The PDK used here is ASAP7 with modified .lib files: the timing, capacitance and power values were changed, while the .lef, .gds and wire RC files are unchanged. All results below are for the modified .lib, and differ from what the original PDK gives.

===== config.mk =====
export PLATFORM = asap7
export DESIGN_NAME = alu_mc
export DESIGN_NICKNAME = d
export VERILOG_FILES = /design/src/rtl/alu_mc_pkg.sv /design/src/rtl/alu_mc_mdu_iter.sv /design/src/rtl/alu_mc.sv
export SDC_FILE = /design/constraint.sdc
export NUM_CORES = 1
export LEC_CHECK = 0
export BUFFER_PORTS_ARGS = -buffer_cell BUFx2_ASAP7_75t_R
export CAP_MARGIN = 20
export CORE_MARGIN = 1
export CORE_UTILIZATION = 40
export CORNER = TC
export CTS_BUF_LIST = BUFx4_ASAP7_75t_R
export DETAILED_ROUTE_END_ITERATION = 10
export PLACE_DENSITY_LB_ADDON = 0.05
export SLEW_MARGIN = 0
export SYNTH_ARGS = -nofsm -noshare
export SYNTH_HDL_FRONTEND = slang
export SYNTH_SLANG_ARGS = --single-unit
export TC_NLDM_LIB_FILES = /design/modified/asap7sc7p5t_AO_RVT_TT_nldm_211120.lib /design/modified/asap7sc7p5t_INVBUF_RVT_TT_nldm_220122.lib /design/modified/asap7sc7p5t_OA_RVT_TT_nldm_211120.lib /design/modified/asap7sc7p5t_SIMPLE_RVT_TT_nldm_211120.lib /design/modified/asap7sc7p5t_SEQ_RVT_TT_nldm_220123.lib

===== constraint.sdc =====
# times in ps, capacitances in fF
create_clock -name clk -period 660 [get_ports clk]
set_clock_uncertainty 5 [all_clocks]
set_input_delay 165 -clock clk [delete_from_list [all_inputs] [get_ports clk]]
set_output_delay 165 -clock clk [all_outputs]
set_load 10 [all_outputs]

===== src/rtl/alu_mc_pkg.sv =====
// alu_mc shared opcodes, FSM encodings and widths.
// Divider build switch: ALU_MC_DIV_EN.
package alu_mc_pkg;

  localparam int OP_W = 5;

  localparam logic [OP_W-1:0] ALU_ADD   = 5'd0;
  localparam logic [OP_W-1:0] ALU_SUB   = 5'd1;
  localparam logic [OP_W-1:0] ALU_AND   = 5'd2;
  localparam logic [OP_W-1:0] ALU_OR    = 5'd3;
  localparam logic [OP_W-1:0] ALU_XOR   = 5'd4;
  localparam logic [OP_W-1:0] ALU_SLT   = 5'd5;
  localparam logic [OP_W-1:0] ALU_SLTU  = 5'd6;
  localparam logic [OP_W-1:0] ALU_SGE   = 5'd7;
  localparam logic [OP_W-1:0] ALU_SGEU  = 5'd8;
  localparam logic [OP_W-1:0] ALU_SNE   = 5'd9;
  localparam logic [OP_W-1:0] ALU_MUL   = 5'd10;
  localparam logic [OP_W-1:0] ALU_MULH  = 5'd11;
  localparam logic [OP_W-1:0] ALU_MULHU = 5'd12;
  localparam logic [OP_W-1:0] ALU_DIV   = 5'd13;
  localparam logic [OP_W-1:0] ALU_DIVU  = 5'd14;
  localparam logic [OP_W-1:0] ALU_REM   = 5'd15;
  localparam logic [OP_W-1:0] ALU_REMU  = 5'd16;

  localparam logic [1:0] ST_IDLE = 2'd0;
  localparam logic [1:0] ST_CALC = 2'd1;
  localparam logic [1:0] ST_DONE = 2'd2;

endpackage


===== src/rtl/alu_mc_mdu_iter.sv =====
// Iterative shift-add multiplier / restoring divider with sign fix-up.
// Divider datapath present only with ALU_MC_DIV_EN.
module mdu_iter
  import alu_mc_pkg::*;
#(
  parameter int DATA_W       = 32,
  parameter int BITS_PER_CYC = 1
) (
  input  logic              clk,
  input  logic              rst_n,
  input  logic              flush,
  input  logic              start,
  input  logic              is_div,
  input  logic              sgn,
  input  logic              sel_hi,
  input  logic [DATA_W-1:0] a,
  input  logic [DATA_W-1:0] b,
  output logic              last,
  output logic [DATA_W-1:0] res
);

  localparam int N  = DATA_W / BITS_PER_CYC;
  localparam int CW = $clog2(N);
  localparam int W2 = 2 * DATA_W;

  logic [CW-1:0]     cnt_q, cnt_d;
  logic              run_q, run_d;
  logic              div_q, div_d;
  logic              hi_q, hi_d;
  logic              neg_q, neg_d;
  logic [W2-1:0]     acc_q, acc_d;
  logic [W2-1:0]     mcand_q, mcand_d;
  logic [DATA_W-1:0] mplier_q, mplier_d;

  logic              a_neg, b_neg;
  logic [DATA_W-1:0] mag_a, mag_b;
  logic [W2-1:0]     st_acc, st_mcand;
  logic [DATA_W-1:0] st_mplier;
  logic [W2-1:0]     prod;
  logic [DATA_W-1:0] mul_res, div_res;

  assign a_neg = sgn & a[DATA_W-1];
  assign b_neg = sgn & b[DATA_W-1];
  assign mag_a = a_neg ? (~a + 1'b1) : a;
  assign mag_b = b_neg ? (~b + 1'b1) : b;
  assign last  = run_q & (cnt_q == CW'(N - 1));

`ifdef ALU_MC_DIV_EN
  logic              rneg_q, rneg_d;
  logic [DATA_W-1:0] r;
  logic [DATA_W-1:0] qq;
  logic [DATA_W:0]   rw;
  logic [DATA_W:0]   dvs;
`endif

  always_comb begin
    st_acc    = acc_q;
    st_mcand  = mcand_q << BITS_PER_CYC;
    st_mplier = mplier_q >> BITS_PER_CYC;
    for (int k = 0; k < BITS_PER_CYC; k++) begin
      if (mplier_q[k]) st_acc = st_acc + (mcand_q << k);
    end
`ifdef ALU_MC_DIV_EN
    r   = acc_q[DATA_W-1:0];
    qq  = mplier_q;
    rw  = '0;
    dvs = {1'b0, mcand_q[DATA_W-1:0]};
    // dividend bits shift out of the quotient register's top
    for (int k = 0; k < BITS_PER_CYC; k++) begin
      rw = {r, qq[DATA_W-1]};
      qq = {qq[DATA_W-2:0], 1'b0};
      if (rw >= dvs) begin
        rw    = rw - dvs;
        qq[0] = 1'b1;
      end
      r = rw[DATA_W-1:0];
    end
    if (div_q) begin
      st_acc    = {{DATA_W{1'b0}}, r};
      st_mcand  = mcand_q;
      st_mplier = qq;
    end
`endif
  end

  always_comb begin
    cnt_d    = cnt_q;
    run_d    = run_q;
    div_d    = div_q;
    hi_d     = hi_q;
    neg_d    = neg_q;
    acc_d    = acc_q;
    mcand_d  = mcand_q;
    mplier_d = mplier_q;
`ifdef ALU_MC_DIV_EN
    rneg_d   = rneg_q;
`endif
    if (start) begin
      run_d = 1'b1;
      cnt_d = '0;
      div_d = is_div;
      hi_d  = sel_hi;
      neg_d = a_neg ^ b_neg;
      acc_d = '0;
`ifdef ALU_MC_DIV_EN
      rneg_d = a_neg;
`endif
      if (is_div) begin
        mcand_d  = {{DATA_W{1'b0}}, mag_b};
        mplier_d = mag_a;
      end else begin
        mcand_d  = {{DATA_W{1'b0}}, mag_a};
        mplier_d = mag_b;
      end
    end else if (run_q) begin
      if (flush || last) run_d = 1'b0;
      cnt_d    = cnt_q + CW'(1);
      acc_d    = st_acc;
      mcand_d  = st_mcand;
      mplier_d = st_mplier;
    end
  end

  always_comb begin
    prod    = neg_q ? (~st_acc + 1'b1) : st_acc;
    mul_res = hi_q ? prod[W2-1:DATA_W] : prod[DATA_W-1:0];
`ifdef ALU_MC_DIV_EN
    if (hi_q)
      div_res = rneg_q ? (~st_acc[DATA_W-1:0] + 1'b1) : st_acc[DATA_W-1:0];
    else
      div_res = neg_q ? (~st_mplier + 1'b1) : st_mplier;
`else
    div_res = '0;
`endif
    res = div_q ? div_res : mul_res;
  end

  always_ff @(posedge clk or negedge rst_n) begin
    if (!rst_n) begin
      cnt_q    <= '0;
      run_q    <= 1'b0;
      div_q    <= 1'b0;
      hi_q     <= 1'b0;
      neg_q    <= 1'b0;
      acc_q    <= '0;
      mcand_q  <= '0;
      mplier_q <= '0;
    end else begin
      cnt_q    <= cnt_d;
      run_q    <= run_d;
      div_q    <= div_d;
      hi_q     <= hi_d;
      neg_q    <= neg_d;
      acc_q    <= acc_d;
      mcand_q  <= mcand_d;
      mplier_q <= mplier_d;
    end
  end

`ifdef ALU_MC_DIV_EN
  always_ff @(posedge clk or negedge rst_n) begin
    if (!rst_n) rneg_q <= 1'b0;
    else        rneg_q <= rneg_d;
  end
`endif

endmodule


===== src/rtl/alu_mc.sv =====
// Multi-cycle handshaked execute ALU: FSM, handshakes, single-cycle ops.
// ALU_MC_DIV_EN enables the iterative DIV/DIVU/REM/REMU path.
module alu_mc
  import alu_mc_pkg::*;
#(
  parameter int DATA_W       = 32,
  parameter int BITS_PER_CYC = 1,
  parameter int ALU_OP_W     = OP_W
) (
  input  logic                clk,
  input  logic                rst_n,
  input  logic                flush,
  input  logic                in_valid,
  output logic                in_ready,
  input  logic [ALU_OP_W-1:0] op,
  input  logic [DATA_W-1:0]   opp_a,
  input  logic [DATA_W-1:0]   opp_b,
  output logic                out_valid,
  input  logic                out_ready,
  output logic [DATA_W-1:0]   eval,
  output logic                zero,
  output logic                busy
);

  logic [1:0]        state_q, state_d;
  logic [DATA_W-1:0] eval_q, eval_d;
  logic              zero_q, zero_d;

  logic [OP_W-1:0]   opc;
  logic              accept;
  logic              is_mul, is_div, is_rem, is_sgn;
  logic              iter, start;
  logic [DATA_W-1:0] sc_res, early_res, acc_res;
  logic              early;
  logic              slt, sltu;
  logic              mdu_last;
  logic [DATA_W-1:0] mdu_res;

  assign opc    = OP_W'(op);
  assign is_mul = (opc == ALU_MUL) | (opc == ALU_MULH) |
                  (opc == ALU_MULHU);
  assign is_div = (opc == ALU_DIV) | (opc == ALU_DIVU) |
                  (opc == ALU_REM) | (opc == ALU_REMU);
  assign is_rem = (opc == ALU_REM) | (opc == ALU_REMU);
  assign is_sgn = (opc == ALU_MUL) | (opc == ALU_MULH) |
                  (opc == ALU_DIV) | (opc == ALU_REM);

  assign in_ready  = (state_q == ST_IDLE) |
                     ((state_q == ST_DONE) & out_ready);
  assign accept    = in_valid & in_ready & ~flush;
  assign out_valid = (state_q == ST_DONE);
  assign busy      = (state_q == ST_CALC);
  assign eval      = eval_q;
  assign zero      = zero_q;

  assign slt  = $signed(opp_a) < $signed(opp_b);
  assign sltu = opp_a < opp_b;

  always_comb begin
    sc_res = '0;
    unique case (1'b1)
      (opc == ALU_ADD):  sc_res = opp_a + opp_b;
      (opc == ALU_SUB):  sc_res = opp_a - opp_b;
      (opc == ALU_AND):  sc_res = opp_a & opp_b;
      (opc == ALU_OR):   sc_res = opp_a | opp_b;
      (opc == ALU_XOR):  sc_res = opp_a ^ opp_b;
      (opc == ALU_SLT):  sc_res = {{(DATA_W-1){1'b0}}, slt};
      (opc == ALU_SLTU): sc_res = {{(DATA_W-1){1'b0}}, sltu};
      (opc == ALU_SGE):  sc_res = {{(DATA_W-1){1'b0}}, ~slt};
      (opc == ALU_SGEU): sc_res = {{(DATA_W-1){1'b0}}, ~sltu};
      (opc == ALU_SNE):  sc_res = {{(DATA_W-1){1'b0}}, opp_a != opp_b};
      default:           sc_res = '0;
    endcase
  end

`ifdef ALU_MC_DIV_EN
  logic div_zero, div_ovf;
  assign div_zero = (opp_b == '0);
  // most-negative / -1 overflows the quotient; resolve without iterating
  assign div_ovf  = is_sgn & (opp_a == {1'b1, {(DATA_W-1){1'b0}}}) &
                    (opp_b == '1);
  assign early    = is_div & (div_zero | div_ovf);
  always_comb begin
    if (div_zero) early_res = is_rem ? opp_a : '1;
    else          early_res = is_rem ? '0 : opp_a;
  end
  assign iter = is_mul | (is_div & ~early);
`else
  assign early     = 1'b0;
  assign early_res = '0;
  assign iter      = is_mul;
`endif

  assign acc_res = early ? early_res : sc_res;

  always_comb begin
    state_d = state_q;
    eval_d  = eval_q;
    zero_d  = zero_q;
    start   = 1'b0;
    if (flush) begin
      state_d = ST_IDLE;
    end else if (accept) begin
      if (iter) begin
        state_d = ST_CALC;
        start   = 1'b1;
      end else begin
        state_d = ST_DONE;
        eval_d  = acc_res;
        zero_d  = (acc_res == '0);
      end
    end else if ((state_q == ST_CALC) && mdu_last) begin
      state_d = ST_DONE;
      eval_d  = mdu_res;
      zero_d  = (mdu_res == '0);
    end else if ((state_q == ST_DONE) && out_ready) begin
      state_d = ST_IDLE;
    end
  end

  always_ff @(posedge clk or negedge rst_n) begin
    if (!rst_n) begin
      state_q <= ST_IDLE;
      eval_q  <= '0;
      zero_q  <= 1'b1;
    end else begin
      state_q <= state_d;
      eval_q  <= eval_d;
      zero_q  <= zero_d;
    end
  end

  mdu_iter #(
    .DATA_W       (DATA_W),
    .BITS_PER_CYC (BITS_PER_CYC)
  ) u_mdu (
    .clk    (clk),
    .rst_n  (rst_n),
    .flush  (flush),
    .start  (start),
    .is_div (is_div),
    .sgn    (is_sgn),
    .sel_hi (is_rem | (opc == ALU_MULH) | (opc == ALU_MULHU)),
    .a      (opp_a),
    .b      (opp_b),
    .last   (mdu_last),
    .res    (mdu_res)
  );

endmodule

===== asap7_excerpts/config.mk =====
# Some lines of asap7/config.mk
# The design's config.mk overrides what is set with ?=.
export DONT_USE_CELLS          = *x1p*_ASAP7* *xp*_ASAP7*
export DONT_USE_CELLS          += SDF* ICG*
export PLACE_DENSITY ?= 0.60
export MIN_ROUTING_LAYER       ?= M2
export MIN_CLK_ROUTING_LAYER   ?= M4
export MAX_ROUTING_LAYER       ?= M7

===== asap7_excerpts/tech.lef =====
# Some lines of asap7/lef/asap7_tech_1x_201209.lef
LAYER M2
  TYPE ROUTING ;
  DIRECTION HORIZONTAL ;
  WIDTH 0.018 ;
  PITCH 0.045 0.036 ;
END M2
LAYER M3
  TYPE ROUTING ;
  DIRECTION VERTICAL ;
  PITCH 0.036 ;
  WIDTH 0.018 ;
END M3
LAYER M4
  TYPE ROUTING ;
  DIRECTION HORIZONTAL ;
  PITCH 0.048 ;
  WIDTH 0.024 ;
END M4
LAYER M5
  TYPE ROUTING ;
  DIRECTION VERTICAL ;
  PITCH 0.048 ;
  WIDTH 0.024 ;
END M5
LAYER M6
  TYPE ROUTING ;
  DIRECTION HORIZONTAL ;
  PITCH 0.064 ;
  WIDTH 0.032 ;
END M6
LAYER M7
  TYPE ROUTING ;
  DIRECTION VERTICAL ;
  PITCH 0.064 ;
  WIDTH 0.032 ;
  TYPE ROUTING ;
  DIRECTION VERTICAL ;
END M7
# Some lines of asap7/lef/asap7sc7p5t_28_R_1x_220121a.lef
SITE asap7sc7p5t
  CLASS CORE ;
  SIZE 0.054 BY 0.270 ;
END asap7sc7p5t

===== asap7_excerpts/setRC.tcl =====
# Some lines of asap7/setRC.tcl
# Resistance in kohm and capacitance in fF, per um of wire. Final timing uses extracted values instead.
set_layer_rc -layer M2 -resistance 4.62311E-02 -capacitance 1.84542E-01
set_layer_rc -layer M3 -resistance 3.63251E-02 -capacitance 1.53955E-01
set_layer_rc -layer M4 -resistance 2.03083E-02 -capacitance 1.89434E-01
set_layer_rc -layer M5 -resistance 1.93005E-02 -capacitance 1.71593E-01
set_layer_rc -layer M6 -resistance 1.18619E-02 -capacitance 1.76146E-01
set_layer_rc -layer M7 -resistance 1.25311E-02 -capacitance 1.47030E-01
set_wire_rc -signal -resistance 3.23151E-02 -capacitance 1.73323E-01
set_wire_rc -clock -resistance 5.13971E-02 -capacitance 1.44549E-01

===== asap7_excerpts/modified/cells.lib =====
/* modified .lib: these are not the original PDK's values */
/* Excerpt of the modified library that the flow read. It holds, for a selection of cell families,
   the type with the most instances after synthesis of the first run. Some cells of the worst setup
   path after layout of the first run are included. Delay tables are given for some arcs of that
   path, cut to the rows and columns near its slews and loads. Of an arc's conditions, only those
   that set its delay on the path are kept. Further tables are examples, with their first few index
   points only. Units and nominal conditions, the same in each file, are given once. Everything else
   is left out. */
/* /design/modified/asap7sc7p5t_AO_RVT_TT_nldm_211120.lib (modified) */
library (asap7sc7p5t_AO_RVT_TT_nldm_211120) {
  delay_model : table_lookup;
  capacitive_load_unit (1,ff);
  leakage_power_unit : "1pW";
  time_unit : "1ps";
  voltage_unit : "1V";
  input_threshold_pct_fall : 50;
  input_threshold_pct_rise : 50;
  nom_voltage : 0.7;
  output_threshold_pct_fall : 50;
  output_threshold_pct_rise : 50;
  slew_lower_threshold_pct_fall : 10;
  slew_lower_threshold_pct_rise : 10;
  slew_upper_threshold_pct_fall : 90;
  slew_upper_threshold_pct_rise : 90;
  lu_table_template (delay_template_7x7_x1) {
    variable_1 : input_net_transition;
    variable_2 : total_output_net_capacitance;
  }
  cell (AO21x1_ASAP7_75t_R) {
    area : 0.08748;
    leakage_power () {
      value : 166.226;
    }
    pin (Y) {
      direction : output;
      function : "(A1 * A2) + (B)";
    }
    pin (A1) {
      direction : input;
      capacitance : 0.700592;
    }
    pin (A2) {
      direction : input;
      capacitance : 0.718225;
    }
    pin (B) {
      direction : input;
      capacitance : 0.719129;
    }
  }
  cell (AO221x1_ASAP7_75t_R) {
    area : 0.1458;
    pin (Y) {
      direction : output;
      function : "(A1 * A2) + (B1 * B2) + (C)";
      timing () {
        related_pin : "B1";
        timing_sense : positive_unate;
        timing_type : combinational;
        when : "(A1 * !A2 * B2 * !C)";
        cell_fall (delay_template_7x7_x1) {
          index_1 ("20, 40, 80");
          index_2 ("2.88, 5.76, 11.52");
          values ( \
            "22.9761, 28.8456, 39.7516", \
            "26.2792, 32.1708, 43.0618", \
            "31.0315, 37.0284, 48.074" \
          );
        }
      }
    }
    pin (A1) {
      direction : input;
      capacitance : 0.594607;
    }
    pin (A2) {
      direction : input;
      capacitance : 0.551384;
    }
    pin (B1) {
      direction : input;
      capacitance : 0.652473;
    }
    pin (B2) {
      direction : input;
      capacitance : 0.611042;
    }
    pin (C) {
      direction : input;
      capacitance : 0.606889;
    }
  }
}
/* /design/modified/asap7sc7p5t_INVBUF_RVT_TT_nldm_220122.lib (modified) */
library (asap7sc7p5t_INVBUF_RVT_TT_nldm_211120) {
  lu_table_template (delay_template_7x7_x1) {
    variable_1 : input_net_transition;
    variable_2 : total_output_net_capacitance;
  }
  cell (BUFx2_ASAP7_75t_R) {
    area : 0.0729;
    leakage_power () {
      value : 118.691;
    }
    pin (Y) {
      direction : output;
      function : "A";
      timing () {
        related_pin : "A";
        timing_sense : positive_unate;
        timing_type : combinational;
        cell_rise (delay_template_7x7_x1) {
          index_1 ("5, 10");
          index_2 ("1.44, 2.88");
          values ( \
            "15.2538, 18.2403", \
            "16.855, 19.7787" \
          );
        }
      }
    }
    pin (A) {
      direction : input;
      capacitance : 0.534279;
    }
  }
  cell (INVx1_ASAP7_75t_R) {
    area : 0.04374;
    leakage_power () {
      value : 49.624;
    }
    pin (Y) {
      direction : output;
      function : "!A";
      timing () {
        related_pin : "A";
        timing_sense : negative_unate;
        timing_type : combinational;
        cell_rise (delay_template_7x7_x1) {
          index_1 ("5, 10");
          index_2 ("0.72, 1.44");
          values ( \
            "4.28243, 6.10158", \
            "5.3936, 7.20186" \
          );
        }
      }
    }
    pin (A) {
      direction : input;
      capacitance : 0.669522;
    }
  }
}
/* /design/modified/asap7sc7p5t_OA_RVT_TT_nldm_211120.lib (modified) */
library (asap7sc7p5t_OA_RVT_TT_nldm_211120) {
  lu_table_template (delay_template_7x7_x1) {
    variable_1 : input_net_transition;
    variable_2 : total_output_net_capacitance;
  }
  cell (OA211x2_ASAP7_75t_R) {
    area : 0.11664;
    leakage_power () {
      value : 256.683;
    }
    pin (Y) {
      direction : output;
      function : "(A1 * B * C) + (A2 * B * C)";
    }
    pin (A1) {
      direction : input;
      capacitance : 0.658924;
    }
    pin (A2) {
      direction : input;
      capacitance : 0.697826;
    }
    pin (B) {
      direction : input;
      capacitance : 0.531646;
    }
    pin (C) {
      direction : input;
      capacitance : 0.546013;
    }
  }
  cell (OA31x2_ASAP7_75t_R) {
    area : 0.2187;
    pin (Y) {
      direction : output;
      function : "(A1 * B1) + (A2 * B1) + (A3 * B1)";
      timing () {
        related_pin : "A3";
        timing_sense : positive_unate;
        timing_type : combinational;
        cell_fall (delay_template_7x7_x1) {
          index_1 ("10, 20");
          index_2 ("1.44, 2.88");
          values ( \
            "21.1866, 24.2025", \
            "23.6051, 26.6069" \
          );
        }
      }
    }
    pin (A1) {
      direction : input;
      capacitance : 1.19037;
    }
    pin (A2) {
      direction : input;
      capacitance : 1.19653;
    }
    pin (A3) {
      direction : input;
      capacitance : 1.43591;
    }
    pin (B1) {
      direction : input;
      capacitance : 0.67743;
    }
  }
}
/* /design/modified/asap7sc7p5t_SIMPLE_RVT_TT_nldm_211120.lib (modified) */
library (asap7sc7p5t_SIMPLE_RVT_TT_nldm_211120) {
  lu_table_template (delay_template_7x7_x1) {
    variable_1 : input_net_transition;
    variable_2 : total_output_net_capacitance;
  }
  power_lut_template (power_template_7x7_x1) {
    variable_1 : input_transition_time;
    variable_2 : total_output_net_capacitance;
  }
  cell (AND2x2_ASAP7_75t_R) {
    area : 0.08748;
    leakage_power () {
      value : 262.125;
    }
    pin (Y) {
      direction : output;
      function : "(A * B)";
    }
    pin (A) {
      direction : input;
      capacitance : 0.550992;
    }
    pin (B) {
      direction : input;
      capacitance : 0.600007;
    }
  }
  cell (AND5x1_ASAP7_75t_R) {
    area : 0.11664;
    pin (Y) {
      direction : output;
      function : "(A * B * C * D * E)";
      timing () {
        related_pin : "B";
        timing_sense : positive_unate;
        timing_type : combinational;
        cell_fall (delay_template_7x7_x1) {
          index_1 ("5, 10");
          index_2 ("5.76, 11.52");
          values ( \
            "26.417, 40.1137", \
            "27.7377, 41.4308" \
          );
        }
      }
    }
    pin (A) {
      direction : input;
      capacitance : 0.587618;
    }
    pin (B) {
      direction : input;
      capacitance : 0.533135;
    }
    pin (C) {
      direction : input;
      capacitance : 0.532077;
    }
    pin (D) {
      direction : input;
      capacitance : 0.533717;
    }
    pin (E) {
      direction : input;
      capacitance : 0.575727;
    }
  }
  cell (FAx1_ASAP7_75t_R) {
    area : 0.20412;
    pin (CON) {
      direction : output;
      function : "(!A * !B) + (!A * !CI) + (!B * !CI)";
      timing () {
        related_pin : "CI";
        timing_sense : negative_unate;
        timing_type : combinational;
        when : "(!A * B)";
        cell_rise (delay_template_7x7_x1) {
          index_1 ("20, 40");
          index_2 ("2.88, 5.76");
          values ( \
            "29.4903, 46.1309", \
            "34.3131, 50.8485" \
          );
        }
      }
    }
    pin (SN) {
      direction : output;
      function : "(A * B * !CI) + (A * !B * CI) + (!A * B * CI) + (!A * !B * !CI)";
    }
    pin (A) {
      direction : input;
      capacitance : 1.62599;
    }
    pin (B) {
      direction : input;
      capacitance : 1.77707;
    }
    pin (CI) {
      direction : input;
      capacitance : 1.33007;
    }
  }
  cell (MAJx2_ASAP7_75t_R) {
    area : 0.13122;
    leakage_power () {
      value : 369.685;
    }
    pin (Y) {
      direction : output;
      function : "(A * B) + (A * C) + (B * C)";
    }
    pin (A) {
      direction : input;
      capacitance : 0.53188;
    }
    pin (B) {
      direction : input;
      capacitance : 1.00366;
    }
    pin (C) {
      direction : input;
      capacitance : 0.853519;
    }
  }
  cell (NAND2x1_ASAP7_75t_R) {
    area : 0.08748;
    leakage_power () {
      value : 83.9367;
    }
    pin (Y) {
      direction : output;
      function : "(!A) + (!B)";
      timing () {
        related_pin : "A";
        timing_sense : negative_unate;
        timing_type : combinational;
        cell_rise (delay_template_7x7_x1) {
          index_1 ("5, 10");
          index_2 ("0.72, 1.44");
          values ( \
            "5.81118, 7.47113", \
            "6.7718, 8.48624" \
          );
        }
      }
      internal_power () {
        related_pin : "B";
        rise_power (power_template_7x7_x1) {
          index_1 ("5, 10");
          index_2 ("0.72, 1.44, 2.88");
          values ( \
            "0.190017, 0.197576, 0.203698", \
            "0.182542, 0.188464, 0.195314" \
          );
        }
      }
    }
    pin (A) {
      direction : input;
      capacitance : 1.04959;
    }
    pin (B) {
      direction : input;
      capacitance : 1.04975;
    }
  }
  cell (NOR2x1_ASAP7_75t_R) {
    area : 0.08748;
    leakage_power () {
      value : 107.502;
    }
    pin (Y) {
      direction : output;
      function : "(!A * !B)";
      timing () {
        related_pin : "B";
        timing_sense : negative_unate;
        timing_type : combinational;
        cell_fall (delay_template_7x7_x1) {
          index_1 ("40, 80");
          index_2 ("0.72, 1.44, 2.88");
          values ( \
            "11.1532, 14.2893, 19.1291", \
            "14.7375, 18.9512, 25.6262" \
          );
        }
      }
    }
    pin (A) {
      direction : input;
      capacitance : 1.11151;
    }
    pin (B) {
      direction : input;
      capacitance : 1.12907;
    }
  }
  cell (OR3x1_ASAP7_75t_R) {
    area : 0.08748;
    leakage_power () {
      value : 169.913;
    }
    pin (Y) {
      direction : output;
      function : "(A) + (B) + (C)";
    }
    pin (A) {
      direction : input;
      capacitance : 0.550103;
    }
    pin (B) {
      direction : input;
      capacitance : 0.514348;
    }
    pin (C) {
      direction : input;
      capacitance : 0.514614;
    }
  }
  cell (OR4x1_ASAP7_75t_R) {
    area : 0.10206;
    pin (Y) {
      direction : output;
      function : "(A) + (B) + (C) + (D)";
      timing () {
        related_pin : "D";
        timing_sense : positive_unate;
        timing_type : combinational;
        cell_fall (delay_template_7x7_x1) {
          index_1 ("5, 10");
          index_2 ("1.44, 2.88");
          values ( \
            "21.1873, 24.6187", \
            "21.7063, 25.1372" \
          );
        }
      }
    }
    pin (A) {
      direction : input;
      capacitance : 0.554443;
    }
    pin (B) {
      direction : input;
      capacitance : 0.513225;
    }
    pin (C) {
      direction : input;
      capacitance : 0.509433;
    }
    pin (D) {
      direction : input;
      capacitance : 0.527526;
    }
  }
  cell (TIEHIx1_ASAP7_75t_R) {
    area : 0.04374;
    leakage_power () {
      value : 0.920675;
    }
    pin (H) {
      direction : output;
      function : "1";
    }
  }
  cell (XNOR2x2_ASAP7_75t_R) {
    area : 0.16038;
    leakage_power () {
      value : 435.228;
    }
    pin (Y) {
      direction : output;
      function : "(A * B) + (!A * !B)";
      timing () {
        related_pin : "B";
        timing_sense : negative_unate;
        timing_type : combinational;
        when : "!A";
        cell_rise (delay_template_7x7_x1) {
          index_1 ("10, 20");
          index_2 ("1.44, 2.88");
          values ( \
            "20.2214, 22.4521", \
            "22.2511, 24.4986" \
          );
        }
      }
      internal_power () {
        related_pin : "B";
        when : "!A";
        rise_power (power_template_7x7_x1) {
          index_1 ("5, 10");
          index_2 ("1.44, 2.88");
          values ( \
            "0.391753, 0.398023", \
            "0.388586, 0.394596" \
          );
        }
      }
    }
    pin (A) {
      direction : input;
      capacitance : 1.06992;
    }
    pin (B) {
      direction : input;
      capacitance : 1.03438;
    }
  }
}
/* /design/modified/asap7sc7p5t_SEQ_RVT_TT_nldm_220123.lib (modified) */
library (asap7sc7p5t_SEQ_RVT_TT_nldm_220123) {
  lu_table_template (delay_template_7x7) {
    variable_1 : input_net_transition;
    variable_2 : total_output_net_capacitance;
  }
  power_lut_template (passive_power_template_7x1) {
    variable_1 : input_transition_time;
  }
  cell (DFFASRHQNx1_ASAP7_75t_R) {
    area : 0.37908;
    leakage_power () {
      value : 256.814;
    }
    pin (QN) {
      direction : output;
      function : "IQN";
      timing () {
        related_pin : "CLK";
        timing_sense : non_unate;
        timing_type : rising_edge;
        cell_rise (delay_template_7x7) {
          index_1 ("10, 20");
          index_2 ("2.88, 5.76, 11.52");
          values ( \
            "44.7094, 54.1617, 70.4284", \
            "46.9629, 56.412, 72.6923" \
          );
        }
      }
    }
    pin (CLK) {
      direction : input;
      capacitance : 0.435125;
      internal_power () {
        when : "(!D * !RESETN * !SETN * !QN)";
        rise_power (passive_power_template_7x1) {
          index_1 ("5, 10");
          values ( \
            "0.18958, 0.187517" \
          );
        }
      }
    }
    pin (D) {
      direction : input;
      capacitance : 0.527978;
    }
    pin (RESETN) {
      direction : input;
      capacitance : 0.695403;
    }
    pin (SETN) {
      direction : input;
      capacitance : 1.01468;
    }
    ff (IQN,IQNN) {
      clear : "!SETN";
      clocked_on : "CLK";
      next_state : "!D";
      preset : "!RESETN";
    }
  }
}

The following results are with the modified .lib, not the original.
[Word-level counts from Yosys, hierarchy flattened]
Index checks and enable logic that the tools add are counted.
Cells by class
  multiplexer cells: 34
  bitwise logic cells: 27
  eq/ne operators: 21
  order comparisons: 2
  add/sub/neg operators: 7
  reductions and logical operators: 11
Operators with widths (number)
  64-bit 2-to-1 mux: 6
  32-bit 2-to-1 mux: 11
  32-bit case mux with 10 select lines: 1
  32-bit by 1-bit adder with 32-bit output (second input constant): 2
  64-bit by 1-bit adder with 64-bit output (second input constant): 1
  64-bit adder: 1
  32-bit zero test: 2
  32-bit < comparator: 2
  32-bit NOT: 2
  64-bit NOT: 1
  5-bit by 4-bit equality test with 1-bit output (second input constant): 8
  32-bit adder: 1
  32-bit bitwise AND: 1
  32-bit inequality test: 1
  32-bit bitwise OR: 1
  32-bit subtractor: 1
  32-bit bitwise XOR: 1
  5-bit by 3-bit equality test with 1-bit output (second input constant): 4
  1-bit bitwise OR: 11
  5-bit by 2-bit equality test with 1-bit output (second input constant): 2
  5-bit equality test (second input constant): 2
  2-bit 2-to-1 mux: 5
  5-bit 2-to-1 mux: 2
  1-bit 2-to-1 mux: 9
  other kinds (15): 24
Storage, ports and cells
  register bits: 204

[Logic depth before layout (Yosys ltp)]
Gate-level depths: netlist of the first run.
  depth after elaboration: 10
  mapped depth: 21
  depth with buffers taken out: 20

[By module]
Synthesis of the first run repeated with hierarchy kept, for this count alone.
Second synthesis, totals
  cell total of the unflattened synthesis: 3868
  area total of the unflattened synthesis: 467.114 µm²
By module, submodules not included
  mdu_iter: area an instance 330.529 µm², instances 1, cells an instance 2672
  alu_mc: area an instance 136.585 µm², instances 1, cells an instance 1196

[Worst setup path after synthesis of the first run]
Ideal clock, no wire load.
  kind: input to register
  start: input port opp_b[0]
  end: register zero_q, in the netlist zero
  stages on the path: 18
  setup slack: 95.2 ps
  required time: 642.6 ps
  setup time: 12.4 ps
  data arrival time: 547.5 ps
  cell sequence: BUFx2 AND2x2 FAx1 MAJx2 AO221x1 OA211x2 OAI21x1 AO221x1 AND2x2 AND4x1 NOR2x1 OA21x2 XNOR2x2 OA222x2 AND3x1 AND4x1 AND4x1 AO221x2
On the way
  cells in the longest elaborated chain, start to end: 6
RTL lines
  start: declaration: RTL line alu_mc.sv:17  | input logic [DATA_W-1:0] opp_b,
  32-bit < comparator (on tied branches): RTL line alu_mc.sv:57, alu_mc.sv:56
  1-bit NOT (on tied branches): RTL line alu_mc.sv:70, alu_mc.sv:69
  32-bit case mux with 10 select lines *: RTL line alu_mc.sv:61  | unique case (1'b1)
  32-bit zero test *: RTL line alu_mc.sv:110  | zero_d = (acc_res == '0);
  1-bit 2-to-1 mux *: RTL line alu_mc.sv:104  | if (iter) begin
  1-bit 2-to-1 mux *: RTL line alu_mc.sv:103  | end else if (accept) begin
  end signal: assignment: RTL line alu_mc.sv:129  | zero_q <= zero_d;
  end: declaration: RTL line alu_mc.sv:27  | logic zero_q, zero_d;
Every way passes the cells marked *; elsewhere a longest branch is shown, timed or not. The select of a mux whose other input is x is not followed.
A chain may end at the register's enable or synchronous reset.

[Final worst setup path of the first run]
  start: register u_mdu.mcand_q[0]
  end: register zero_q, in the netlist zero
On the way
  cells in the longest elaborated chain, start to end: 10
RTL lines
  start: declaration: RTL line alu_mc_mdu_iter.sv:32  | logic [W2-1:0] mcand_q, mcand_d;
  start signal: assignment: RTL line alu_mc_mdu_iter.sv:155  | mcand_q <= mcand_d;
  64-bit adder *: RTL line alu_mc_mdu_iter.sv:61  | if (mplier_q[k]) st_acc = st_acc + (mcand_q << k);
  64-bit 2-to-1 mux *: RTL line alu_mc_mdu_iter.sv:61
  64-bit NOT: RTL line alu_mc_mdu_iter.sv:125  | prod = neg_q ? (~st_acc + 1'b1) : st_acc;
  64-bit by 1-bit adder with 64-bit output: RTL line alu_mc_mdu_iter.sv:125
  64-bit 2-to-1 mux *: RTL line alu_mc_mdu_iter.sv:125
  32-bit 2-to-1 mux *: RTL line alu_mc_mdu_iter.sv:126  | mul_res = hi_q ? prod[W2-1:DATA_W] : prod[DATA_W-1:0];
  32-bit 2-to-1 mux *: RTL line alu_mc_mdu_iter.sv:135  | res = div_q ? div_res : mul_res;
  32-bit zero test *: RTL line alu_mc.sv:115  | zero_d = (mdu_res == '0);
  1-bit 2-to-1 mux *: RTL line alu_mc.sv:112  | end else if ((state_q == ST_CALC) && mdu_last) begin
  1-bit 2-to-1 mux *: RTL line alu_mc.sv:103
Marks and branches as above.

[The excerpt's cells in the synthesized netlist of the first run]
Cells by type
  NAND2x1: number 370, total area 32.368 µm²
  AO21x1: number 330, total area 28.868 µm²
  AND2x2: number 305, total area 26.681 µm²
  BUFx2: number 271, total area 19.756 µm²
  INVx1: number 261, total area 11.416 µm²
  DFFASRHQNx1: number 204, total area 77.332 µm²
  XNOR2x2: number 190, total area 30.472 µm²
  OR3x1: number 185, total area 16.184 µm²
  OA211x2: number 172, total area 20.062 µm²
  NOR2x1: number 142, total area 12.422 µm²
  OR4x1: number 89, total area 9.083 µm²
  MAJx2: number 71, total area 9.317 µm²
  AO221x1: number 61, total area 8.894 µm²
  AND5x1: number 31, total area 3.616 µm²
  OA31x2: number 23, total area 5.030 µm²
  FAx1: number 4, total area 0.816 µm²
  TIEHIx1: number 1, total area 0.044 µm²
  other types (36): number 1103, total area 135.404 µm²
  total: number 3813, total area 447.766 µm²

[Cell delays on the worst setup path of the routed design of the first run]
Extracted parasitics: loads include the wires, and delays are computed at the effective capacitance, not at the whole load.
Start of the path
  kind: register to register
  clock arrival at the launching flip-flop: 94.7 ps
Arc by arc
  DFFASRHQNx1: pins CLK->QN, transitions rise->rise, wire delay to the input 0.0 ps, input transition 16.1 ps, load capacitance 8.69 fF, arc delay 63.5 ps, arrival at the output 158.1 ps
  NOR2x1: pins B->Y, transitions rise->fall, wire delay to the input 0.5 ps, input transition 61.2 ps, load capacitance 2.04 fF, arc delay 19.1 ps, arrival at the output 177.7 ps
  FAx1: pins CI->CON, transitions fall->rise, wire delay to the input 0.2 ps, input transition 21.0 ps, load capacitance 3.92 fF, arc delay 35.6 ps, arrival at the output 213.5 ps
  OAI21x1: pins B->Y, transitions rise->fall, wire delay to the input 0.4 ps, input transition 63.4 ps, load capacitance 2.43 fF, arc delay 23.3 ps, arrival at the output 237.2 ps
  AO221x1: pins B1->Y, transitions fall->fall, wire delay to the input 0.4 ps, input transition 27.1 ps, load capacitance 5.05 fF, arc delay 27.3 ps, arrival at the output 264.9 ps
  AND3x1: pins B->Y, transitions fall->fall, wire delay to the input 2.6 ps, input transition 26.7 ps, load capacitance 8.65 fF, arc delay 34.6 ps, arrival at the output 302.0 ps
  OAI21x1: pins A1->Y, transitions fall->rise, wire delay to the input 1.1 ps, input transition 47.6 ps, load capacitance 8.52 fF, arc delay 44.9 ps, arrival at the output 348.1 ps
  AOI221x1: pins B2->Y, transitions rise->fall, wire delay to the input 4.0 ps, input transition 75.6 ps, load capacitance 8.41 fF, arc delay 40.3 ps, arrival at the output 392.3 ps
  OR5x1: pins E->Y, transitions fall->fall, wire delay to the input 2.9 ps, input transition 71.4 ps, load capacitance 0.56 fF, arc delay 28.3 ps, arrival at the output 423.6 ps
  AND5x1: pins B->Y, transitions fall->fall, wire delay to the input 0.0 ps, input transition 8.9 ps, load capacitance 6.97 fF, arc delay 28.7 ps, arrival at the output 452.3 ps
  OR4x1: pins B->Y, transitions fall->fall, wire delay to the input 3.5 ps, input transition 41.9 ps, load capacitance 2.17 fF, arc delay 25.9 ps, arrival at the output 481.6 ps
  OR3x1: pins C->Y, transitions fall->fall, wire delay to the input 0.2 ps, input transition 13.3 ps, load capacitance 0.69 fF, arc delay 15.4 ps, arrival at the output 497.2 ps
  OR4x1: pins D->Y, transitions fall->fall, wire delay to the input 0.1 ps, input transition 6.2 ps, load capacitance 1.55 fF, arc delay 21.5 ps, arrival at the output 518.8 ps
  OA31x2: pins A3->Y, transitions fall->fall, wire delay to the input 0.1 ps, input transition 10.8 ps, load capacitance 1.03 fF, arc delay 20.5 ps, arrival at the output 539.4 ps
  XNOR2x2: pins B->Y, transitions fall->rise, wire delay to the input 0.1 ps, input transition 10.8 ps, load capacitance 1.28 fF, arc delay 20.1 ps, arrival at the output 559.6 ps
  AO21x1: pins A2->Y, transitions rise->rise, wire delay to the input 0.2 ps, input transition 8.0 ps, load capacitance 2.49 fF, arc delay 14.2 ps, arrival at the output 573.9 ps
  AND5x1: pins B->Y, transitions rise->rise, wire delay to the input 0.7 ps, input transition 16.4 ps, load capacitance 0.82 fF, arc delay 28.9 ps, arrival at the output 603.4 ps
  AND4x1: pins A->Y, transitions rise->rise, wire delay to the input 0.1 ps, input transition 12.6 ps, load capacitance 2.24 fF, arc delay 26.3 ps, arrival at the output 629.8 ps
  AO221x2: pins B1->Y, transitions rise->rise, wire delay to the input 0.4 ps, input transition 20.6 ps, load capacitance 0.60 fF, arc delay 17.4 ps, arrival at the output 647.6 ps
At the end point
  data arrival time: 647.7 ps
  required time: 734.8 ps
  setup slack: 87.1 ps

The following results are with the modified .lib, not the original.
==> impl_metrics.tcl, run 1 <==
set metrics [dict create \
    post-cts-setup-buffers 0 \
    syn-cell-area_um2 448 \
    layout-drive-gt1-share 0.363 \
    yosys.area.top_type "DFFASRHQNx1" \
    max-cap-violations 0 \
    synth.area.top_cells "DFFASRHQNx1 (17%), NAND2x1 (7.2%), XNOR2x2 (6.8%), AO21x1 (6.4%), AND2x2 (6.0%)" \
    clk_pin_slew_ps 16 \
    r2r_slack_ps 87 \
    antenna-diode-count 0 \
    totalNegativeSetupSlack_ps 0 \
    n_fill_cell 6109 \
    fin_crit_ps 573 \
    finalSetupViolCount 0 \
    ant_nets 0 \
    drt_iter0_markers 939 \
    areaGrowthSynthToFinish_pct 2.82 \
    min-delay-start "eval[12]" \
    reg2reg_to "zero" \
    leakagePower_nw 505 \
    rr_startpoint "u_mdu.mcand_q[0]" \
    die_y_um 35.5 \
    initial_core_util 0.403 \
    core_region_area_um2 1110 \
    hold_slack_ps 32.7 \
    numCtsBuffers 44 \
    drt-total-wl_mm 14.8 \
    cts_root_buf "BUFx4" \
    grt_remaining_overflow 0 \
    clk_latency_ps 97 \
    synth_compound_area_frac 0.298 \
    end_kind "flip-flop" \
    worstHoldPathType "reg -> reg" \
    synth_comb_area_leader "simple AND/OR/NAND/NOR gates" \
    period_share 0.868 \
    vias 37600 \
    r2r_cells 18 \
    required_ps 735 \
    grt_max_degree 85 \
    synth-xor-area-share 0.105 \
    cts.path.max_buffers 3 \
    postSynthAreaPerCell_um2 0.117 \
    hold_viol 0 \
    worstPathArrival_ps 648 \
    postCtsHoldBufs 0 \
    cts_tree "done" \
    synth.distinct_cells 53 \
    ys.warnings.count 1 \
    grt_pass1_vias 31700 \
    worstSetupPathType "reg -> reg" \
    worstMarginPinSlew_ps 277 \
    grt_pass1_wl_mm 20.8 \
    grt_use_total 0.136 \
    status "finished, final reports clean" \
    port-buffer-count 109 \
    ios 110 \
    synthSimpleGateAreaFrac 0.321 \
    hold_path_depth 1 \
    async_flop_share 1.00 \
    dieArea_um2 1260 \
    drt_pass1_iterations 4 \
    synth_largest_type_area_fraction 0.173 \
    dp_hpwl_mm 11.7 \
    htree_levels 2 \
    drc 0 \
    multi_input_area_um2 334 \
    ys.flop_type "DFFASRHQNx1" \
    synthAdderAreaFrac 0.0226 \
    finalMaxSlewViolations 0 \
    fin_nets 3961 \
    fmax_mhz 1750 \
    yosys_register_bits 204 \
    ctsResizeCount 0 \
    numClockSinks 204 \
    wl_per_cell_um 3.50 \
    hold_path_end "eval[12]" \
    startpoint_type "flip-flop" \
    regArea_um2 77.3 \
    peakVddDrop_uv 4150 \
    max_slew_margin 0.134 \
    rows 123 \
    path_max_fanout 7 \
    gp_congestion 0.637 \
    via_per_inst 8.91 \
    power.density_nw_per_um2 8660 \
    rsz0062_at_grt "no" \
    synth_cells 3813 \
    dieWidth_um 35.5 \
    yosysSeqAreaShare 0.173 \
]
## sequential cells by signal, indices dropped and copies added (netlist names)
| name | cells |
|---|---|
| u_mdu.acc_q | 64 |
| u_mdu.mcand_q | 64 |
| eval | 32 |
| u_mdu.mplier_q | 32 |
| u_mdu.cnt_q | 5 |
| state_q | 2 |
| u_mdu.div_q | 1 |
| u_mdu.hi_q | 1 |
| u_mdu.neg_q | 1 |
| u_mdu.run_q | 1 |
| zero | 1 |
## per-layer routing
| metal | track usage | routed length (um) |
|---|---|---|
| M7 | 0 | 6 |
| M5 | 0.0179 | 264 |
| M4 | 0.0309 | 1200 |
| M2 | 0.321 | 5880 |
| M3 | 0.286 | 7420 |
| M6 | 0 | 1 |
## layout make-up
type                    instances  area share
flip-flops and latches        204       0.168
multi-input cells            3025       0.726
clock buffers                  63      0.0140
tie cells                     204      0.0194
repair buffers                143      0.0265
inverters                     261      0.0249
clock inverters                17     0.00193
well taps                     308      0.0195
## cell usage after synthesis (61+ instances only)
library cell,number
AND4x1,102
MAJx2,71
AO21x1,330
AO221x1,61
AND3x1,115
OA21x2,168
AND2x2,305
NAND2x1,370
INVx1,261
OAI21x1,98
OA211x2,172
XNOR2x2,190
AOI21x1,66
DFFASRHQNx1,204
BUFx2,271
NOR2x1,142
XOR2x2,101
OR3x1,185
OR2x2,96
OR4x1,89
## power breakdown
part           internal, mW  switching, mW  leakage [nW]  total, mW
sequential            0.380          0.342          30.4      0.722
clock                 0.138          0.158          7.21      0.296
combinational          1.16           1.81           468       2.97
## logic make-up (layout without fill, tap and decap cells)
| logic type | count (synthesis) | in the layout |
|---|---|---|
| AOI/OAI and AO/OA | 1124 | 1124 |
| xor gates and xnor gates | 293 | 293 |
| adders and majority gates | 75 | 75 |
| buffers and inverters | 583 | 484 |
| DFF | 204 | 204 |
| other | 1 | 204 |
| and+or+nand+nor | 1533 | 1533 |
## worst max path at each step
stage / from / to / slack (ps) / depth (start not counted)
after floorplan: opp_b[0] / zero / 95 / 18
after detailed placement: opp_b[0] / zero / 63 / 18
after global placement: opp_b[0] / zero / 66 / 18
after global routing: u_mdu.mcand_q[0] / zero / 76 / 18
final: u_mdu.mcand_q[0] / zero / 87 / 18
after CTS: u_mdu.mcand_q[0] / zero / 92 / 18
## placed cells by master (no fill, tap or decap), types with 89 or more instances in the layout
cell type | synthesis | layout
NAND2x1 | 370 | 370
AO21x1 | 330 | 330
AND2x2 | 305 | 305
INVx1 | 261 | 270
DFFASRHQNx1 | 204 | 204
TIEHIx1 | 1 | 204
XNOR2x2 | 190 | 190
OR3x1 | 185 | 185
OA211x2 | 172 | 172
OA21x2 | 168 | 168
NOR2x1 | 142 | 142
AND3x1 | 115 | 115
BUFx2 | 271 | 108
AND4x1 | 102 | 102
XOR2x2 | 101 | 101
OAI21x1 | 98 | 98
OR2x2 | 96 | 96
OR4x1 | 89 | 89
## through the flow
step                cells  utilization  setup WS [ps]  instance area (um2)  total power, mW
floorplan            4016            -           95.2                  457             3.26
global placement     4144        0.408           66.3                  453             3.66
detailed placement   4144        0.408           62.9                  453             3.65
CTS                  4224        0.414           92.2                  460             3.96
global route         4225        0.415           76.3                  460             4.12
finish               4225        0.415           87.1                  460             3.98
## critical path, stage by stage (launching register included)
cell and delay (ps):
DFFASRHQNx1 63, NOR2x1 19, FAx1 36, OAI21x1 23
AO221x1 27, AND3x1 35, OAI21x1 45, AOI221x1 40
OR5x1 28, AND5x1 29, OR4x1 26, OR3x1 15
OR4x1 22, OA31x2 21, XNOR2x2 20, AO21x1 14
AND5x1 29, AND4x1 26, AO221x2 17
No activity file was read; power rests on OpenSTA's default activity.
==> run 2, diff against run 1 <==
--- a/config.mk
+++ b/config.mk
@@ -6,7 +6,8 @@
 export NUM_CORES = 1
 export LEC_CHECK = 0
 export BUFFER_PORTS_ARGS = -buffer_cell BUFx2_ASAP7_75t_R
-export CAP_MARGIN = 20
+export CAP_MARGIN = 40
+export CORE_ASPECT_RATIO = 0.8
 export CORE_MARGIN = 1
 export CORE_UTILIZATION = 40
 export CORNER = TC
The following results are with the modified .lib, not the original.
==> run 2 against run 1 <==
Against the previous run:
- die area about the same
- maximum frequency hardly changed
- worst setup slack worse by 0.49 ps
- sequential share of layout area grew 0.061 points
- clock power down 5%
- register-to-register slack hardly changed
- power down 0.19%
==> impl_metrics.tcl, run 2 (synthesized netlist as in run 1, its figures left out) <==
set metrics [dict create \
    rsz0062_at_grt "no" \
    max_slew_margin 0.204 \
    internal_power_mw 1.66 \
    peakVddDrop_uv 5730 \
    clk_latency_ps 97 \
    fmax_mhz 1740 \
    numCtsBuffers 42 \
    clk_pin_slew_ps 16 \
    crit_family "compound AO/OA/AOI/OAI gates" \
    post-cts-setup-buffers 0 \
    wl_m2_mm 6.79 \
    worstPathArrival_ps 648 \
    slowest_stage "DFFASRHQNx1" \
    initial_core_util 0.403 \
    layout-drive-gt1-share 0.362 \
    totalNegativeSetupSlack_ps 0 \
    power_frac_comb 0.749 \
    p_switching_mw 2.32 \
    hold_viol 0 \
    end_kind "flip-flop" \
    reg_top3 "u_mdu.acc_q x64, u_mdu.mcand_q x64" \
    grt_use_total 0.136 \
    grt_remaining_overflow 0 \
    postCtsHoldBufs 0 \
    finalSetupViolCount 0 \
    antenna-diode-count 0 \
    required_ps 735 \
    grt_pass1_vias 30700 \
    cpPeakStageDelay_ps 60 \
    wl_m4_mm 1.88 \
    leakagePower_nw 504 \
    drt_iter0_markers 1050 \
    core_region_area_um2 1110 \
    status "finished, final reports clean" \
    power.density_nw_per_um2 8670 \
    clock_power_share 0.071 \
    dieArea_um2 1260 \
    gp_congestion 0.643 \
    dieWidth_um 39.4 \
    finalMaxSlewViolations 0 \
    pre_cts_ws_ps 59.3 \
    port-buffer-count 109 \
    period_share 0.869 \
    fin_crit_ps 573 \
    cts.path.max_buffers 3 \
    grt_pass1_wl_mm 20.9 \
    worstHoldPathType "reg -> reg" \
    drt-total-wl_mm 15.0 \
    postLayoutCellArea_um2 459 \
    fin_nets 3964 \
    cts_tree "done" \
    dp_hpwl_mm 11.8 \
    max-cap-violations 0 \
    sw_frac_of_total 0.583 \
    drc 0 \
    areaGrowthSynthToFinish_pct 2.45 \
    worstSetupPathType "reg -> reg" \
    layout_common_cells "NAND2x1 (370), AO21x1 (330), AND2x2 (305)" \
    cp_cell_sequence "NOR2x1 -> FAx1 -> OAI21x1 -> AO221x1 -> AND3x1 -> OA211x2 -> OAI21x1 -> AO21x1 -> AOI22x1 -> OR2x2 -> OR5x1 -> OA21x2 -> OAI21x1 -> OA211x2 -> AND5x1 -> AND5x1 -> AND4x1 -> AO221x2" \
    wl_per_cell_um 3.58 \
    ant_nets 0 \
    via_per_inst 9.19 \
    crit_buf_inv 0 \
    cp_common_cell "OAI21x1" \
    ios 110 \
    numClockSinks 204 \
    dpl_cell_area_um2 452 \
    startpoint_type "flip-flop" \
    path_max_fanout 12 \
    htree_levels 2 \
    vias 38500 \
    setup_ws_ps 86.6 \
    grt_max_degree 83 \
    p_seq_frac 0.180 \
    cts_root_buf "BUFx4" \
    worstMarginPinSlew_ps 255 \
    die_y_um 31.9 \
    ctsResizeCount 0 \
    routed-wl-m3_mm 6.01 \
    final_common_cell "NAND2x1" \
    drt_pass1_iterations 6 \
    rows 110 \
]
run 2: cell types whose count changed in the layout (fill, tap and decap cells not counted):
cell and delta:
INVx3 +2, BUFx6f -4, INVx1 +1, INVx2 +3, BUFx12f +1, BUFx24 -1, BUFx4 -11, BUFx3 +9
run 2: through the flow:
| stage | hold slack (ps) | utilization | total power [mW] | cells |
|---|---|---|---|---|
| 2_1_floorplan | 31.4 | - | 3.26 | 4016 |
| 3_3_place_gp | 32.9 | 0.407 | 3.66 | 4117 |
| 3_5_place_dp | 32.9 | 0.407 | 3.65 | 4118 |
| 4_1_cts | 32.7 | 0.413 | 3.95 | 4193 |
| 5_1_grt | 33.0 | 0.413 | 4.12 | 4193 |
| 6_report | 32.2 | 0.413 | 3.98 | 4193 |
run 2: power by group through the flow:
stage | Clock [mW] | Sequential [mW] | Combinational [mW]
4_1_cts | 0.288 | 0.716 | 2.94
3_3_place_gp | 0 | 0.722 | 2.94
2_1_floorplan | 0 | 0.454 | 2.80
6_report | 0.281 | 0.717 | 2.98
5_1_grt | 0.306 | 0.735 | 3.08
3_5_place_dp | 0 | 0.721 | 2.93
run 2: worst paths after layout:
| path | from | end | slack [ps] | cells past startpoint |
|---|---|---|---|---|
| worst min register to register | eval[10] | eval[10] | 32 | 1 |
| worst max register to register | u_mdu.acc_q[0] | zero | 87 | 18 |
| worst max-delay path | u_mdu.acc_q[0] | zero | 87 | 18 |
| worst min-delay path | eval[10] | eval[10] | 32 | 1 |
| min in group asynchronous | rst_n | u_mdu.mcand_q[34] | 88 | 1 |
| max in group asynchronous | rst_n | u_mdu.mplier_q[5] | 422 | 2 |
run 2: final cells by class:
class / count / area [um2]
clock buffers: 52 / 5.31
clock inverters: 23 / 1.25
fillers: 6215 / 651
inverters: 261 / 11.5
multi-input cells: 3025 / 334
flip-flops and latches: 204 / 77.3
well taps: 276 / 8.05
tie cells: 204 / 8.92
repair buffers: 148 / 12.2
run 2: per-layer routing:
metal  global-route usage  up-vias
M7                      0        -
M6                      0        0
M5                 0.0207        4
M4                 0.0483      214
M3                  0.221     2689
M2                  0.385    22100
M1                      -    13500
run 2: worst reg2reg max path: stages, from the launching register on:
cell         delay (ps)
DFFASRHQNx1          60
NOR2x1               22
FAx1                 38
OAI21x1              24
AO221x1              27
AND3x1               35
OA211x2              45
OAI21x1              19
AO21x1               13
AOI22x1              17
OR2x2                23
OR5x1                46
OA21x2               40
OAI21x1              12
OA211x2              29
AND5x1               32
AND5x1               30
AND4x1               23
AO221x2              17
==> run 3, diff against run 2 <==
--- a/config.mk
+++ b/config.mk
@@ -14,6 +14,7 @@
 export CTS_BUF_LIST = BUFx4_ASAP7_75t_R
 export DETAILED_ROUTE_END_ITERATION = 10
 export PLACE_DENSITY_LB_ADDON = 0.05
+export SKIP_LAST_GASP = 1
 export SLEW_MARGIN = 0
 export SYNTH_ARGS = -nofsm -noshare
 export SYNTH_HDL_FRONTEND = slang
==> constraint.sdc (replaced) <==
# times in ps, capacitances in fF
create_clock -name clk -period 460 [get_ports clk]
set_clock_uncertainty 5 [all_clocks]
set_input_delay 115 -clock clk [delete_from_list [all_inputs] [get_ports clk]]
set_output_delay 115 -clock clk [all_outputs]
set_load 10 [all_outputs]
The following results are with the modified .lib, not the original.
==> run 3 against run 2 <==
Against the previous run:
- the run now ends with setup timing unresolved
- worst setup slack got worse by 120 ps
- wire length rose by 5.6%
- power rose by 68%
- sequential share of layout area fell by 2.2 points
- non-clock buffer count rose by 724
- clock power rose by 46%
- via count rose by 8.9%
- largest power group unchanged
- die area did not move
- final area rose by 15%
==> impl_metrics.tcl, run 3 (synthesized netlist as in run 1, its figures left out) <==
set metrics [dict create \
    cts_root_buf "BUFx4" \
    status "finished, violations left" \
    grt_pass1_vias 34000 \
    numCtsBuffers 44 \
    violations "setup timing" \
    dieArea_um2 1260 \
    max_slew_margin 0.176 \
    totalNegativeSetupSlack_ps -355 \
    drc 0 \
    peakVddDrop_uv 5360 \
    vias 41900 \
    required_ps 534 \
    clk_latency_ps 95 \
    startpoint_type "flip-flop" \
    setup_ws_ps -33.2 \
    htree_levels 2 \
    final_common_cell "BUFx3" \
    max-cap-violations 0 \
    drt_iter0_markers 1021 \
    worstMarginPinSlew_ps 264 \
    worstHoldPathType "in -> reg" \
    r2r_slack_ps -33 \
    port-buffer-count 109 \
    cts.path.max_buffers 3 \
    leakagePower_nw 601 \
    slowest_stage "DFFASRHQNx1" \
    grt_max_degree 91 \
    hold_path_end "state_q[1]" \
    place_inst 4822 \
    r2r_cells 19 \
    drt-total-wl_mm 15.8 \
    finalSetupViolCount 21 \
    multi_input_area_um2 336 \
    reg2reg_to "zero" \
    numClockSinks 204 \
    reg_top3 "u_mdu.acc_q x64, u_mdu.mcand_q x64" \
    postLayoutCellArea_um2 528 \
    worstSetupPathType "reg -> reg" \
    die_y_um 31.9 \
    clk_pin_slew_ps 16 \
    layout-drive-gt1-share 0.468 \
    postCtsHoldBufs 0 \
    min-delay-start "flush" \
    layout_common_cells "BUFx3 (696), NAND2x1 (367), AO21x1 (328)" \
    finalMaxSlewViolations 0 \
    hold_path_depth 2 \
    regArea_um2 77.3 \
    wl_per_cell_um 3.22 \
    dp_hpwl_mm 12.9 \
    antenna-diode-count 0 \
    cpPeakStageDelay_ps 50 \
    crit_buf_inv 3 \
    end_kind "flip-flop" \
    gp_congestion 0.640 \
    via_per_inst 8.53 \
    grt_pass1_wl_mm 22.2 \
    path_max_fanout 7 \
    worstPathArrival_ps 567 \
    period_share 1.07 \
    fmax_mhz 2030 \
    initial_core_util 0.403 \
    pre_cts_ws_ps -48.1 \
    grt_remaining_overflow 0 \
    power.density_nw_per_um2 12700 \
    rsz0062_at_grt "yes" \
    areaGrowthSynthToFinish_pct 17.9 \
    cp_cell_sequence "NOR2x2 -> FAx1 -> OAI21x1 -> BUFx3 -> AOI211x1 -> OR3x2 -> BUFx6f -> AOI21x1 -> OA21x2 -> OA31x2 -> AND5x1 -> BUFx3 -> OR4x1 -> OA31x2 -> XNOR2x1 -> OA22x2 -> OA211x2 -> AND4x1 -> AO221x2" \
    drt_pass1_iterations 4 \
    core_region_area_um2 1110 \
    rr_startpoint "u_mdu.acc_q[0]" \
    fin_crit_ps 493 \
    dpl_cell_area_um2 517 \
    ant_nets 0 \
    fin_cells 4918 \
    grt_use_total 0.144 \
    fin_nets 4690 \
    dieWidth_um 39.4 \
    cts_tree "done" \
    n_fill_cell 6409 \
    ios 110 \
    rows 110 \
    crit_family "compound AO/OA/AOI/OAI gates" \
    hold_viol 0 \
]
run 3: cell count changes in the layout (fill, tap and decap cells not counted), moves of 3 or more:
cell | previous run | this run
NAND2x1 | 370 | 367
AND5x1 | 31 | 22
INVx1 | 271 | 268
OR3x2 | 1 | 4
OR3x1 | 185 | 182
NAND2x2 | 0 | 3
AND5x2 | 2 | 11
AND4x1 | 102 | 98
AND4x2 | 0 | 4
BUFx6f | 7 | 65
BUFx3 | 29 | 696
run 3: how the worst max path moves through the flow:
stage                    from       end  slack (ps)  depth (start not counted)
2_1_floorplan        opp_b[0]      zero         -23                         18
3_3_place_gp         opp_b[0]      zero         -50                         18
3_5_place_dp         opp_b[0]      zero         -48                         18
4_1_cts        u_mdu.acc_q[0]      zero         -24                         19
5_1_grt        u_mdu.acc_q[0]  eval[27]         -37                         19
6_report       u_mdu.acc_q[0]      zero         -33                         19
run 3: final cells by class:
cell class / count / area share
Clock buffer: 54 / 0.0104
Clock inverter: 22 / 0.00232
Inverter: 261 / 0.0217
Multi-Input combinational cell: 3025 / 0.638
Sequential cell: 204 / 0.147
Tap cell: 276 / 0.0153
Tie cell: 204 / 0.0169
Timing Repair Buffer: 872 / 0.149
run 3: what timing repair did:
item                                    4_1_cts  5_1_grt
endpoints found under the setup margin       23       26
pin swaps                                    46       31
setup buffers                                15        8
resized for setup                            17       17
run 3: worst reg2reg max path, delay by kind of cell, from the launching register on:
family	cells	stage delay, ps
xor gates and xnor gates	1	16
DFF	1	50
buffers and inverters	3	70
and+or+nand+nor	5	116
AOI/OAI and AO/OA	9	197
adders and majority gates	1	24
run 3: metrics by stage:
step	util	power, mW	hold slack (ps)
floorplan	-	4.67	31.4
global placement	0.466	6.14	32.7
detailed placement	0.466	6.14	32.9
CTS	0.474	6.60	17.1
global route	0.475	6.91	17.2
finish	0.475	6.68	29.4
run 3: per-layer routing:
metal	wire, um	track usage	part of all wire	vias to the layer above
M6	0	0	0	0
M2	7210	0.409	0.46	24000
M4	1980	0.0490	0.12	170
M1	-	-	-	15000
M5	215	0.0152	0.014	0
M7	0	0	0	-
M3	6430	0.239	0.41	2838
run 3: power breakdown:
group          switching, mW  internal, mW  leakage, nW
clock                  0.234         0.176         6.60
combinational           3.15          2.36          564
sequential             0.215         0.544         30.4
total                   3.60          3.08          601
